--- src/rtl/i2c_config_sequencer_pkg.sv ---
// Shared types and frame constants for the I2C register-table sequencer.
package i2c_pkg;

  typedef enum logic [2:0] {
    ST_IDLE,
    ST_START,
    ST_BIT,
    ST_ACK,
    ST_STOP,
    ST_GAP,
    ST_DONE,
    ST_ERR
  } state_t;

  localparam int unsigned BYTES_PER_FRAME  = 3;
  localparam int unsigned QUARTERS_PER_BIT = 4;
  localparam int unsigned GAP_QUARTERS     = 4;

endpackage

--- src/rtl/i2c_config_sequencer_tick_gen.sv ---
// Quarter-period strobe: one i_clk-wide pulse every CLK_DIV cycles while enabled.
module i2c_tick_gen #(
  parameter int unsigned CLK_DIV = 4
) (
  input  logic i_clk,
  input  logic i_rst,
  input  logic i_clr,
  input  logic i_en,
  output logic o_q
);

  localparam int unsigned   CW   = (CLK_DIV > 1) ? $clog2(CLK_DIV) : 1;
  localparam logic [CW-1:0] LAST = CW'(CLK_DIV - 1);

  logic [CW-1:0] cnt;

  always_ff @(posedge i_clk or posedge i_rst) begin
    if (i_rst)
      cnt <= '0;
    else if (i_clr)
      cnt <= '0;
    else if (i_en)
      cnt <= (cnt == LAST) ? '0 : cnt + CW'(1);
  end

  assign o_q = i_en && !i_clr && (cnt == LAST);

endmodule

--- src/rtl/i2c_config_sequencer.sv ---
// Walks a table of 16-bit words and writes each one to a fixed I2C slave,
// retrying NACKed words up to MAX_RETRY times.
module i2c_config_sequencer
  import i2c_pkg::*;
#(
  parameter int unsigned N_REGS    = 10,
  parameter logic [6:0]  DEV_ADDR  = 7'h1A,
  parameter int unsigned CLK_DIV   = 4,
  parameter int unsigned MAX_RETRY = 3,
  localparam int unsigned AW       = (N_REGS > 1) ? $clog2(N_REGS) : 1
) (
  input  logic          i_clk,
  input  logic          i_rst,
  input  logic          i_start,
  output logic [AW-1:0] o_rom_addr,
  input  logic [15:0]   i_rom_data,
  output logic          o_scl,
  output logic          o_sda_oe,
  input  logic          i_sda,
  output logic          o_busy,
  output logic          o_done,
  output logic          o_err,
  output logic [AW-1:0] o_err_index
);

  localparam logic [1:0]    QLAST = 2'(QUARTERS_PER_BIT - 1);
  localparam logic [1:0]    GLAST = 2'(GAP_QUARTERS - 1);
  localparam logic [1:0]    BLAST = 2'(BYTES_PER_FRAME - 1);
  localparam logic [AW-1:0] ALAST = AW'(N_REGS - 1);
  localparam logic [3:0]    RLIM  = 4'(MAX_RETRY);

  state_t        state, state_n;
  logic [1:0]    qcnt, q_n;
  logic [2:0]    bitcnt, bit_n;
  logic [1:0]    bytecnt, byte_n;
  logic [3:0]    retry, retry_n;
  logic [AW-1:0] idx, idx_n;
  logic [AW-1:0] err_idx, err_idx_n;
  logic [23:0]   shreg, sh_n;
  logic          nack, nack_n;
  logic          scl, scl_n, sda_oe, oe_n;
  logic          busy, busy_n, done, done_n, err, err_n;
  logic          tick, start_acc;

  assign start_acc = i_start && (state == ST_IDLE || state == ST_DONE || state == ST_ERR);

  i2c_tick_gen #(.CLK_DIV(CLK_DIV)) u_tick (
    .i_clk (i_clk),
    .i_rst (i_rst),
    .i_clr (start_acc),
    .i_en  (busy),
    .o_q   (tick)
  );

  always_ff @(posedge i_clk or posedge i_rst) begin
    if (i_rst) begin
      state   <= ST_IDLE;
      qcnt    <= '0;
      bitcnt  <= '0;
      bytecnt <= '0;
      retry   <= '0;
      idx     <= '0;
      err_idx <= '0;
      shreg   <= '0;
      nack    <= 1'b0;
      scl     <= 1'b1;
      sda_oe  <= 1'b0;
      busy    <= 1'b0;
      done    <= 1'b0;
      err     <= 1'b0;
    end else begin
      state   <= state_n;
      qcnt    <= q_n;
      bitcnt  <= bit_n;
      bytecnt <= byte_n;
      retry   <= retry_n;
      idx     <= idx_n;
      err_idx <= err_idx_n;
      shreg   <= sh_n;
      nack    <= nack_n;
      scl     <= scl_n;
      sda_oe  <= oe_n;
      busy    <= busy_n;
      done    <= done_n;
      err     <= err_n;
    end
  end

  always_comb begin
    state_n   = state;
    q_n       = qcnt;
    bit_n     = bitcnt;
    byte_n    = bytecnt;
    retry_n   = retry;
    idx_n     = idx;
    err_idx_n = err_idx;
    sh_n      = shreg;
    nack_n    = nack;
    busy_n    = busy;
    done_n    = done;
    err_n     = err;
    scl_n     = 1'b1;
    oe_n      = 1'b0;

    if (start_acc) begin
      state_n   = ST_START;
      q_n       = '0;
      idx_n     = '0;
      retry_n   = '0;
      err_idx_n = '0;
      nack_n    = 1'b0;
      busy_n    = 1'b1;
      done_n    = 1'b0;
      err_n     = 1'b0;
    end else if (tick) begin
      q_n = qcnt + 2'd1;
      case (state)
        ST_START: begin
          // Table word is latched a full quarter after the address settles.
          if (qcnt == 2'd1) sh_n = {DEV_ADDR, 1'b0, i_rom_data};
          if (qcnt == QLAST) begin
            state_n = ST_BIT;
            bit_n   = '0;
            byte_n  = '0;
            nack_n  = 1'b0;
          end
        end
        ST_BIT: begin
          if (qcnt == QLAST) begin
            sh_n = {shreg[22:0], 1'b0};
            if (bitcnt == 3'd7) state_n = ST_ACK;
            else                bit_n   = bitcnt + 3'd1;
          end
        end
        ST_ACK: begin
          if (qcnt == 2'd2) nack_n = i_sda;
          if (qcnt == QLAST) begin
            if (nack || bytecnt == BLAST) begin
              state_n = ST_STOP;
            end else begin
              state_n = ST_BIT;
              byte_n  = bytecnt + 2'd1;
              bit_n   = '0;
            end
          end
        end
        ST_STOP: begin
          if (qcnt == 2'd2) begin
            q_n = '0;
            if (nack) begin
              if (retry < RLIM) begin
                retry_n = retry + 4'd1;
                state_n = ST_GAP;
              end else begin
                state_n   = ST_ERR;
                err_n     = 1'b1;
                err_idx_n = idx;
                busy_n    = 1'b0;
              end
            end else if (idx == ALAST) begin
              state_n = ST_DONE;
              done_n  = 1'b1;
              busy_n  = 1'b0;
            end else begin
              idx_n   = idx + AW'(1);
              retry_n = '0;
              state_n = ST_GAP;
            end
          end
        end
        ST_GAP: begin
          if (qcnt == GLAST) state_n = ST_START;
        end
        default: ;
      endcase
    end

    // Bus levels are decoded from the upcoming quarter so they register with it.
    case (state_n)
      ST_START: begin scl_n = (q_n != 2'd3); oe_n = (q_n != 2'd0); end
      ST_BIT:   begin scl_n = q_n[1];        oe_n = ~sh_n[23];    end
      ST_ACK:   begin scl_n = q_n[1];        oe_n = 1'b0;         end
      ST_STOP:  begin scl_n = (q_n != 2'd0); oe_n = (q_n != 2'd2); end
      default:  begin scl_n = 1'b1;          oe_n = 1'b0;         end
    endcase
  end

  assign o_rom_addr  = idx;
  assign o_scl       = scl;
  assign o_sda_oe    = sda_oe;
  assign o_busy      = busy;
  assign o_done      = done;
  assign o_err       = err;
  assign o_err_index = err_idx;

endmodule

--- config.mk ---
export PLATFORM = asap7
export DESIGN_NAME = i2c_config_sequencer
export DESIGN_NICKNAME = d
export VERILOG_FILES = /design/src/rtl/i2c_config_sequencer_pkg.sv /design/src/rtl/i2c_config_sequencer_tick_gen.sv /design/src/rtl/i2c_config_sequencer.sv
export SDC_FILE = /design/constraint.sdc
export NUM_CORES = 1
export LEC_CHECK = 0
export BUFFER_PORTS_ARGS = -buffer_cell BUFx2_ASAP7_75t_R
export CORE_ASPECT_RATIO = 1.1
export CORE_MARGIN = 1
export CORE_UTILIZATION = 40
export CORNER = BC
export CTS_BUF_LIST = BUFx8_ASAP7_75t_R
export DETAILED_ROUTE_END_ITERATION = 16
export GPL_TIMING_DRIVEN = 1
export PLACE_DENSITY_LB_ADDON = 0.05
export SYNTH_ARGS = -nofsm -noshare
export SYNTH_HDL_FRONTEND = slang
export SYNTH_HIERARCHICAL = 1
export SYNTH_MINIMUM_KEEP_SIZE = 0
export SYNTH_SLANG_ARGS = --single-unit
--- constraint.sdc ---
# times in ps, capacitances in fF
create_clock -name i_clk -period 557 [get_ports i_clk]
set_input_delay 111.4 -clock i_clk [delete_from_list [all_inputs] [get_ports i_clk]]
set_output_delay 111.4 -clock i_clk [all_outputs]
set_load 5 [all_outputs]
==> results.py, run 1 <==
metrics = {
    "timing": {
        "fin_crit_ps": 394,
        "maxSlewViolCount": 0,
        "tns_ps": 0,
        "finalSetupViolations": 0,
        "finalClockSkew_ps": 2.56,
        "finalHoldViolCount": 0,
        "rsz0062_at_grt": "false",
        "worstMarginPinSlew_ps": 138,
        "post-route-period-util_pct": 70.7,
        "max_freq_mhz": 2540,
        "hold_ws_ps": 37.9,
        "slew_headroom_pct": 57.0,
        "setup_slack_ps": 163,
    },
    "place": {
        "dp_hpwl_um": 577,
        "dp_slack_ps": 171,
        "io_buffers": 32,
        "gp_congestion": 0.525,
    },
    "floorplanning": {
        "coreArea_sq_um": 107,
        "die_w_um": 12.0,
        "die_h_um": 13.0,
        "dieArea_sq_um": 156,
        "row_count": 40,
        "start_util_pct": 40.9,
        "boundaryPins": 33,
    },
    "global_route": {
        "grt_pass1_wl_um": 1370,
        "grt_pass1_vias": 2892,
        "grt_max_degree": 53,
        "grt_use_total_pct": 6.66,
        "overflow": 0,
    },
    "outcome": {
        "status": "finished, final reports clean",
    },
    "detailed_routing": {
        "viasPerCell": 6.45,
        "wl_m3_um": 420,
        "first_pass_iters": 4,
        "dr_total_vias": 2988,
        "top_layer": "M5",
        "wl_um": 820,
        "wire_per_inst_um": 1.77,
        "drcViolationCount": 0,
        "drt-m2-wl_um": 335,
        "drt_iter0_drc": 98,
        "routed-wl-m4_um": 47,
        "ant_nets": 0,
    },
    "clocking": {
        "path_clk_slew_ps": 16,
        "clock-root-buffer": "BUFx8",
        "ctsHoldBuffers": 0,
        "numCtsBuffers": 5,
        "cts_tree": "built",
        "cts_sinks": 54,
        "cts_setup_buffers": 0,
        "clockBufferDepth": 2,
        "insertion_delay_ps": 38,
        "cts-htree-levels": 2,
        "postCtsResizedCells": 0,
    },
    "synth": {
        "async_flop_share_pct": 100,
        "ys_seq_area_share_pct": 46.7,
        "avgSynthCellArea_sq_um": 0.143,
        "synth_cells": 306,
        "ys_warn_count": 33,
        "netlist.area_leader.share_pct": 46.7,
        "ys_types": 40,
        "ys.flop_type": "DFFASRHQNx1",
        "ys_ff_latch": 54,
        "syn-cell-area_sq_um": 43.8,
        "synth_area_leaders": "DFFASRHQNx1 (47%), OA21x2 (6.5%), AO221x1 (5.0%)",
        "yosysTopAreaCell": "DFFASRHQNx1",
    },
    "worst_setup_path": {
        "arrival_ps": 419,
        "critPathTopFamily": "compound AO/OA/AOI/OAI gates",
        "crit_chain": "NOR2x2, OAI21x1, INVx4, OR2x2, OR3x1, INVx2, INVx2, AOI211x1, OAI21x1, BUFx3, OR3x1, OAI21x1",
        "crit_buf_inv": 4,
        "end_kind": "flop",
        "worstPathMaxFanout": 23,
        "slowest_stage": "DFFASRHQNx1",
        "critical_path.max_stage_delay_ps": 86,
        "crit_top_cell": "OAI21x1",
        "critical_path_class": "reg -> reg",
        "r2r_setup_slack_ps": 163,
        "cp-start-kind": "flop",
        "crit_required_ps": 582,
    },
    "power": {
        "p_total_mw": 0.692,
        "cellPowerDensity_mw_per_mm2": 13700,
        "p_leak_nw": 23.1,
        "ir_drop_mv": 3.88,
    },
    "flow_run": {
        "drv_cap": 0,
    },
    "hold_path": {
        "hp-class": "reg -> reg",
    },
    "finish": {
        "area_growth_pct": 15.1,
        "drive_gt1_share_pct": 27.2,
        "antenna_cells": 0,
        "nNetsFinal": 402,
    },
}
## per-stage QoR
step	utilization (%)	cell area (sq um)	instances
after floorplan	-	46.1	358
after global placement	46.0	49.3	455
after detailed placement	46.0	49.3	455
after CTS	47.0	50.5	463
after global routing	47.0	50.5	463
final	47.0	50.5	463
## per-layer routing
layer	track usage, %	vias up
M2	14.8	1708
M3	13.8	113
M5	1.90	0
M4	2.06	16
M6	0	0
M7	0	-
M1	-	1151
## logic make-up after synthesis
logic type      Yosys count  share of synthesized area [%]
other cells               2                          0.200
simple gates             83                           18.2
xor+xnor                  5                           1.86
flops                    54                           46.7
compound gates           89                           23.5
buf+inv                  73                           9.58
## layout by cell type, fill, tap and decap left out, drive strengths merged
| cell | n |
|---|---|
| AND2 | 7 |
| AND3 | 16 |
| AND4 | 10 |
| AND5 | 5 |
| AO21 | 14 |
| AO221 | 16 |
| AO32 | 3 |
| AOI21 | 5 |
| AOI211 | 2 |
| BUF | 39 |
| DFFASRHQN | 54 |
| INV | 59 |
| NAND2 | 7 |
| NOR2 | 13 |
| NOR3 | 1 |
| OA21 | 28 |
| OA211 | 5 |
| OA22 | 1 |
| OA31 | 1 |
| OAI21 | 14 |
| OR2 | 3 |
| OR3 | 18 |
| OR4 | 2 |
| OR5 | 1 |
| TIEHI | 54 |
| XNOR2 | 4 |
| XOR2 | 1 |
## worst register-to-register path: stages (launching register included)
cell	delay [ps]
DFFASRHQNx1	86
NOR2x2	28
OAI21x1	45
INVx4	21
OR2x2	23
OR3x1	22
INVx2	15
INVx2	17
AOI211x1	37
OAI21x1	19
BUFx3	30
OR3x1	30
OAI21x1	7
## worst paths after layout
| check | from | endpoint | cells after the start |
|---|---|---|---|
| hold reg to reg | o_rom_addr[3]$_DFFE_PP0P_ | o_err_index[3]$_DFFE_PP0P_ | 1 |
| setup / recovery | state[2]$_DFF_PP0_ | shreg[16]$_DFFE_PP0P_ | 12 |
| setup reg to reg | state[2]$_DFF_PP0_ | shreg[16]$_DFFE_PP0P_ | 12 |
| hold / removal | o_rom_addr[3]$_DFFE_PP0P_ | o_err_index[3]$_DFFE_PP0P_ | 1 |
| max in group asynchronous | i_rst | o_scl$_DFF_PP1_ | 3 |
| min in group asynchronous | i_rst | u_tick/cnt[1]$_DFFE_PP0P_ | 2 |
## registers in the layout, indices dropped and copies added, names as in the netlist
signal and cells:
shreg 24, o_err_index 4, o_rom_addr 4, retry 4, bitcnt 3, state 3
bytecnt 2, qcnt 2, u_tick/cnt 2, nack 1, o_busy 1, o_done 1
o_err 1, o_scl 1, o_sda_oe 1
## report_power, final
part           leakage [nW]  internal, mW  total [mW]  switching (mW)
Clock                 0.940        0.0441      0.0954          0.0513
Sequential             6.05         0.217       0.271          0.0540
Combinational          16.1         0.150       0.325           0.175
## cell usage after synthesis (all sizes together), types with 7 or more instances
cell type,number
OAI21,14
AND2,7
AO21,14
BUF,17
OA21,28
AND4,10
INV,56
DFFASRHQN,54
AND3,16
AO221,16
NAND2,7
OR3,18
NOR2,13
## area by class of cell
type                            instances  area, sq um
Fill cell                             581         56.8
Sequential cell                        54         20.5
Multi-Input combinational cell        177         19.1
Inverter                               56         2.58
Timing Repair Buffer                   34         2.51
Tie cell                               54         2.36
Tap cell                               80         2.33
Clock buffer                            5        0.875
Clock inverter                          3        0.248
Note: power is estimated with default switching activity, not from simulation.
==> run 2, diff against run 1 <==
--- a/config.mk
+++ b/config.mk
@@ -5,6 +5,7 @@
 export SDC_FILE = /design/constraint.sdc
 export NUM_CORES = 1
 export LEC_CHECK = 0
+export ABC_AREA = 1
 export BUFFER_PORTS_ARGS = -buffer_cell BUFx2_ASAP7_75t_R
 export CORE_ASPECT_RATIO = 1.1
 export CORE_MARGIN = 1
==> constraint.sdc (replaced) <==
# times in ps, capacitances in fF
create_clock -name i_clk -period 340 [get_ports i_clk]
set_input_delay 68 -clock i_clk [delete_from_list [all_inputs] [get_ports i_clk]]
set_output_delay 68 -clock i_clk [all_outputs]
set_load 5 [all_outputs]
==> run 2 against run 1 <==
  * Hold slack worse by 12 ps
  * Sequential power grew 29%
  * Critical path type unchanged
  * Critical endpoint is now o_rom_addr[3]$_DFFE_PP0P_
  * Largest cell class is now multi-input gates
  * Area after synthesis is 9.5% higher
  * Largest power group unchanged
  * Critical path depth rose by 2
  * Clock skew is 0.98 ps higher
==> results.py, run 2 <==
metrics = {
    "finish": {
        "regMostFlops": "shreg",
        "multi_input_area_sq_um": 23.0,
        "largest_reg_flops": 24,
        "stdcell_count": 533,
        "final_cell_mix": "INVx1 (61), DFFASRHQNx1 (54), TIEHIx1 (54)",
        "regArea_sq_um": 20.5,
        "area_growth_pct": 16.5,
        "antenna_cells": 0,
        "final_util_pct": 47.5,
        "layout_commonest_cell": "INVx1",
        "nNetsFinal": 468,
        "fill_cells": 644,
        "drive_gt1_share_pct": 22.0,
    },
    "worst_setup_path": {
        "crit_chain": "INVx3, NOR2x2, NOR2x2, NAND2x2, INVx3, NOR3x1, INVx1, NOR2x1, INVx1, OAI21x1, OAI21x1, INVx2, AO21x1, NAND2x1",
        "critical_path.max_stage_delay_ps": 59,
        "arrival_ps": 349,
        "r2r_setup_slack_ps": 15,
        "slowest_stage": "DFFASRHQNx1",
        "critical_path_class": "reg -> reg",
        "r2r_cells": 14,
        "worstPathMaxFanout": 9,
        "r2r-start": "state[2]$_DFF_PP0_",
        "cp-endpoint": "o_rom_addr[3]$_DFFE_PP0P_",
        "cp-start-kind": "flop",
        "r2r_end": "o_rom_addr[3]$_DFFE_PP0P_",
        "crit_start": "state[2]$_DFF_PP0_",
        "crit_required_ps": 365,
        "end_kind": "flop",
    },
    "synth": {
        "synth_area_leaders": "DFFASRHQNx1 (43%), NOR2x1 (7.1%), AO21x1 (6.7%)",
        "synthSimpleGateAreaFrac_pct": 24.9,
        "ys.flop_type": "DFFASRHQNx1",
        "ys_warn_count": 33,
        "yosysMostFrequentCell": "INVx1",
        "synth_cells": 361,
        "synth_comb_area_leader": "simple AND/OR/NAND/NOR gates",
        "synth_compound_area_share_pct": 22.0,
        "syn-cell-area_sq_um": 48.0,
        "ys_types": 33,
        "synth_commonest_cells": "INVx1 (61), DFFASRHQNx1 (54), NOR2x1 (39), AO21x1 (37), NAND2x1 (29)",
        "ys_ff_latch": 54,
        "synth_fa_ha_area_share_pct": 0,
        "yosysTopAreaCell": "DFFASRHQNx1",
        "synth_xor_area_share_pct": 1.06,
        "ys_seq_area_share_pct": 42.6,
        "async_flop_share_pct": 100,
        "netlist.area_leader.share_pct": 42.6,
        "avgSynthCellArea_sq_um": 0.133,
    },
    "floorplanning": {
        "row_count": 42,
        "start_util_pct": 40.8,
        "dieArea_sq_um": 168,
        "boundaryPins": 33,
        "die_w_um": 12.4,
        "die_h_um": 13.5,
        "coreArea_sq_um": 118,
    },
    "place": {
        "io_buffers": 32,
        "dp_hpwl_um": 674,
        "gp_congestion": 0.516,
        "dp.cells": 525,
    },
    "clocking": {
        "cts_sinks": 54,
        "postCtsResizedCells": 0,
        "path_clk_slew_ps": 16,
        "ctsHoldBuffers": 0,
        "clockBufferDepth": 2,
        "clock-root-buffer": "BUFx8",
        "cts_tree": "built",
        "numCtsBuffers": 5,
        "cts_setup_buffers": 0,
        "cts-htree-levels": 2,
        "insertion_delay_ps": 39,
    },
    "outcome": {
        "status": "finished, final reports clean",
    },
    "timing": {
        "tns_ps": 0,
        "post-route-period-util_pct": 95.5,
        "maxSlewViolCount": 0,
        "max_freq_mhz": 3080,
        "finalSetupViolations": 0,
        "finalHoldViolCount": 0,
        "worstMarginPinSlew_ps": 148,
        "fin_crit_ps": 325,
        "rsz0062_at_grt": "false",
        "slew_headroom_pct": 53.8,
        "finalClockSkew_ps": 3.54,
    },
    "global_route": {
        "grt_pass1_wl_um": 1430,
        "grt_use_total_pct": 6.66,
        "overflow": 0,
        "grt_pass1_vias": 3054,
        "grt_max_degree": 32,
    },
    "power": {
        "internal_power_mw": 0.633,
        "clockPowerShare_pct": 13.7,
        "p_leak_nw": 27.3,
        "sw_frac_of_total_pct": 49.1,
        "seq_power_share_pct": 28.2,
        "p_switching_mw": 0.610,
        "cellPowerDensity_mw_per_mm2": 22200,
        "pwr-share-comb_pct": 58.2,
        "ir_drop_mv": 5.80,
    },
    "detailed_routing": {
        "routed-wl-m4_um": 47,
        "wire_per_inst_um": 1.66,
        "drt-m2-wl_um": 360,
        "first_pass_iters": 4,
        "drt_iter0_drc": 68,
        "drcViolationCount": 0,
        "dr_total_vias": 3222,
        "viasPerCell": 6.05,
        "wl_m3_um": 460,
        "ant_nets": 0,
        "wl_um": 884,
    },
    "flow_run": {
        "drv_cap": 0,
    },
    "hold_path": {
        "hp-class": "in -> async",
    },
}
[run 2: layout make-up]
type,count,share of cell area (%)
clock buffers,6,1.88
clock inverters,2,0.365
inverters,71,5.97
multi-input cells,223,41.2
flip-flops and latches,54,36.6
well taps,84,4.38
tie cells,54,4.23
repair buffers,39,5.37
[run 2: kinds of logic after synthesis]
family	after synthesis
compound gates	100
other cells	2
xor+xnor	3
simple gates	120
flops	54
buf+inv	82
[run 2: worst max-delay path, delay by kind of cell, from the launching register on]
family	cells	cell delay, ps
buf+inv	5	92
compound gates	3	54
simple gates	6	101
flops	1	59
[run 2: metrics by stage]
step | cell area (sq um) | hold slack (ps) | power, mW | setup WS [ps]
global placement | 54.6 | 39.3 | 1.08 | 23.3
CTS | 55.9 | 25.8 | 1.25 | 15.0
floorplan | 50.3 | 38.1 | 1.01 | 22.9
detailed placement | 54.6 | 39.7 | 1.08 | 18.8
finish | 55.9 | 25.4 | 1.24 | 15.4
global route | 55.9 | 24.9 | 1.29 | 1.73
[run 2: worst min path at each step]
stage | slack [ps] | endpoint | cells past startpoint | startpoint
2_1_floorplan | 38 | bitcnt[2]$_DFFE_PP0P_ | 1 | bitcnt[2]$_DFFE_PP0P_
3_3_place_gp | 39 | bitcnt[2]$_DFFE_PP0P_ | 1 | bitcnt[2]$_DFFE_PP0P_
3_5_place_dp | 40 | bitcnt[2]$_DFFE_PP0P_ | 1 | bitcnt[2]$_DFFE_PP0P_
4_1_cts | 26 | u_tick/cnt[0]$_DFFE_PP0P_ | 2 | i_rst
5_1_grt | 25 | u_tick/cnt[0]$_DFFE_PP0P_ | 2 | i_rst
6_report | 25 | u_tick/cnt[0]$_DFFE_PP0P_ | 2 | i_rst
[run 2: power by group through the flow]
stage | registers, mW | logic [mW] | clock network, mW
2_1_floorplan | 0.346 | 0.664 | 0
3_3_place_gp | 0.356 | 0.725 | 0
3_5_place_dp | 0.357 | 0.726 | 0
4_1_cts | 0.351 | 0.728 | 0.173
5_1_grt | 0.355 | 0.760 | 0.179
6_report | 0.350 | 0.723 | 0.170
[run 2: per-layer routing]
| metal | vias up | track usage, % | share of wire [%] |
|---|---|---|---|
| M7 | - | 0 | 0 |
| M6 | 0 | 0 | 0 |
| M5 | 0 | 1.34 | 1.8 |
| M4 | 22 | 1.69 | 5.3 |
| M3 | 115 | 14.4 | 52 |
| M2 | 1808 | 14.8 | 41 |
| M1 | 1277 | - | - |
==> run 3, diff against run 2 <==
--- a/config.mk
+++ b/config.mk
@@ -15,6 +15,7 @@
 export DETAILED_ROUTE_END_ITERATION = 16
 export GPL_TIMING_DRIVEN = 1
 export PLACE_DENSITY_LB_ADDON = 0.05
+export SLEW_MARGIN = 10
 export SYNTH_ARGS = -nofsm -noshare
 export SYNTH_HDL_FRONTEND = slang
 export SYNTH_HIERARCHICAL = 1
==> constraint.sdc (replaced) <==
# times in ps, capacitances in fF
create_clock -name i_clk -period 390 [get_ports i_clk]
set_input_delay 78 -clock i_clk [delete_from_list [all_inputs] [get_ports i_clk]]
set_output_delay 78 -clock i_clk [all_outputs]
set_load 5 [all_outputs]
==> run 3 against run 2 <==
  * First-iteration DRC count shrank 12%
  * Sequential power shrank 13%
  * Clock skew shrank 0.62 ps
  * Register-to-register slack gained 25 ps
  * Largest cell class unchanged
==> results.py, run 3 (synthesized netlist as in run 2, its figures left out) <==
metrics = {
    "timing": {
        "tns_ps": 0,
        "max_freq_mhz": 2860,
        "setup_slack_ps": 40.2,
        "finalHoldViolCount": 0,
        "fin_crit_ps": 350,
        "rsz0062_at_grt": "false",
        "slew_headroom_pct": 54.2,
        "maxSlewViolCount": 0,
        "post-route-period-util_pct": 89.7,
        "worstMarginPinSlew_ps": 146,
        "finalClockSkew_ps": 2.92,
        "finalSetupViolations": 0,
    },
    "clocking": {
        "insertion_delay_ps": 39,
        "cts-htree-levels": 2,
        "ctsHoldBuffers": 0,
        "numCtsBuffers": 5,
        "cts_tree": "built",
        "path_clk_slew_ps": 15,
        "clock-root-buffer": "BUFx8",
        "cts_setup_buffers": 0,
        "postCtsResizedCells": 0,
        "cts_sinks": 54,
        "clockBufferDepth": 2,
    },
    "finish": {
        "nNetsFinal": 467,
        "antenna_cells": 0,
        "area_growth_pct": 15.9,
        "layout_commonest_cell": "INVx1",
        "design_area_sq_um": 55.6,
        "multi_input_area_sq_um": 23.0,
        "regMostFlops": "shreg",
        "regArea_sq_um": 20.5,
        "largest_reg_flops": 24,
        "fill_cells": 632,
        "drive_gt1_share_pct": 21.9,
        "final_cell_mix": "INVx1 (61), DFFASRHQNx1 (54), TIEHIx1 (54)",
    },
    "power": {
        "p_total_mw": 1.07,
        "cellPowerDensity_mw_per_mm2": 19200,
        "p_leak_nw": 26.9,
        "ir_drop_mv": 5.23,
    },
    "global_route": {
        "grt_pass1_vias": 3166,
        "grt_use_total_pct": 6.85,
        "grt_pass1_wl_um": 1490,
        "overflow": 0,
        "grt_max_degree": 53,
    },
    "detailed_routing": {
        "drt-m2-wl_um": 353,
        "ant_nets": 0,
        "wl_m3_um": 463,
        "drt_iter0_drc": 60,
        "first_pass_iters": 3,
        "drcViolationCount": 0,
        "dr_total_vias": 3195,
        "wire_per_inst_um": 1.66,
        "wl_um": 883,
        "viasPerCell": 6.01,
        "routed-wl-m4_um": 47,
    },
    "hold_path": {
        "hp-class": "in -> async",
    },
    "worst_setup_path": {
        "critical_path.max_stage_delay_ps": 64,
        "critPathTopFamily": "simple AND/OR/NAND/NOR gates",
        "critical_path_class": "reg -> reg",
        "slowest_stage": "DFFASRHQNx1",
        "r2r-start": "state[2]$_DFF_PP0_",
        "crit_start": "state[2]$_DFF_PP0_",
        "end_kind": "flop",
        "crit_chain": "INVx3, NOR2x2, NOR2x2, NAND2x2, INVx3, NOR3x1, INVx1, AOI21x1, NAND2x1, AO21x1, BUFx3, AOI21x1, AOI21x1, NAND2x1",
        "crit_top_cell": "AOI21x1",
        "worstPathMaxFanout": 20,
        "crit_required_ps": 416,
        "crit_buf_inv": 4,
        "arrival_ps": 376,
        "cp-start-kind": "flop",
    },
    "place": {
        "gp_congestion": 0.520,
        "dp_slack_ps": 41.0,
        "dp_hpwl_um": 661,
        "place_area_sq_um": 54.5,
        "io_buffers": 32,
    },
    "outcome": {
        "status": "finished, final reports clean",
    },
    "floorplanning": {
        "coreArea_sq_um": 118,
        "die_h_um": 13.5,
        "dieArea_sq_um": 168,
        "boundaryPins": 33,
        "start_util_pct": 40.8,
        "row_count": 42,
        "die_w_um": 12.4,
    },
    "flow_run": {
        "drv_cap": 0,
    },
}
-- run 3: layout make-up --
| cell class | instances | share of cell area (%) |
|---|---|---|
| clock inverters | 3 | 0.420 |
| repair buffers | 38 | 5.14 |
| flip-flops and latches | 54 | 36.8 |
| tie cells | 54 | 4.25 |
| well taps | 84 | 4.40 |
| inverters | 71 | 6.00 |
| clock buffers | 5 | 1.57 |
| multi-input cells | 223 | 41.4 |
-- run 3: where the power goes --
part | switching (mW) | internal, mW
logic | 0.403 | 0.223
registers | 0.0535 | 0.253
clock network | 0.0729 | 0.0627
-- run 3: worst paths after layout --
check / endpoint / slack [ps] / depth (start not counted)
worst max-delay path: o_sda_oe$_DFF_PP0_ / 40 / 14
worst min-delay path: u_tick/cnt[0]$_DFFE_PP0P_ / 37 / 2
worst max register to register: o_sda_oe$_DFF_PP0_ / 40 / 14
worst min register to register: bitcnt[2]$_DFFE_PP0P_ / 40 / 1
max in group asynchronous: o_scl$_DFF_PP1_ / 274 / 3
min in group i_clk: bitcnt[2]$_DFFE_PP0P_ / 40 / 1
-- run 3: metal layers --
layer  track usage, %  vias to the layer above  part of all wire, %
M6                  0                        0                    0
M3               14.8                       99                   52
M5               1.61                        0                  2.2
M1                  -                     1275                    -
M4               1.50                       23                  5.3
M7                  0                        -                    0
M2               15.2                     1798                   40
-- run 3: worst reg2reg max path, delay by kind of cell, from the launching register on --
kind / cells / stage delay, ps
and+or+nand+nor: 6 / 105
DFF: 1 / 64
AOI/OAI and AO/OA: 4 / 80
buffers and inverters: 4 / 90
-- run 3: through the flow --
step / hold WS [ps] / instances / utilization, %
global route: 35.2 / 532 / 47.3
CTS: 36.6 / 532 / 47.3
floorplan: 38.1 / 413 / -
finish: 37.2 / 532 / 47.3
detailed placement: 39.9 / 524 / 46.4
global placement: 39.7 / 524 / 46.4
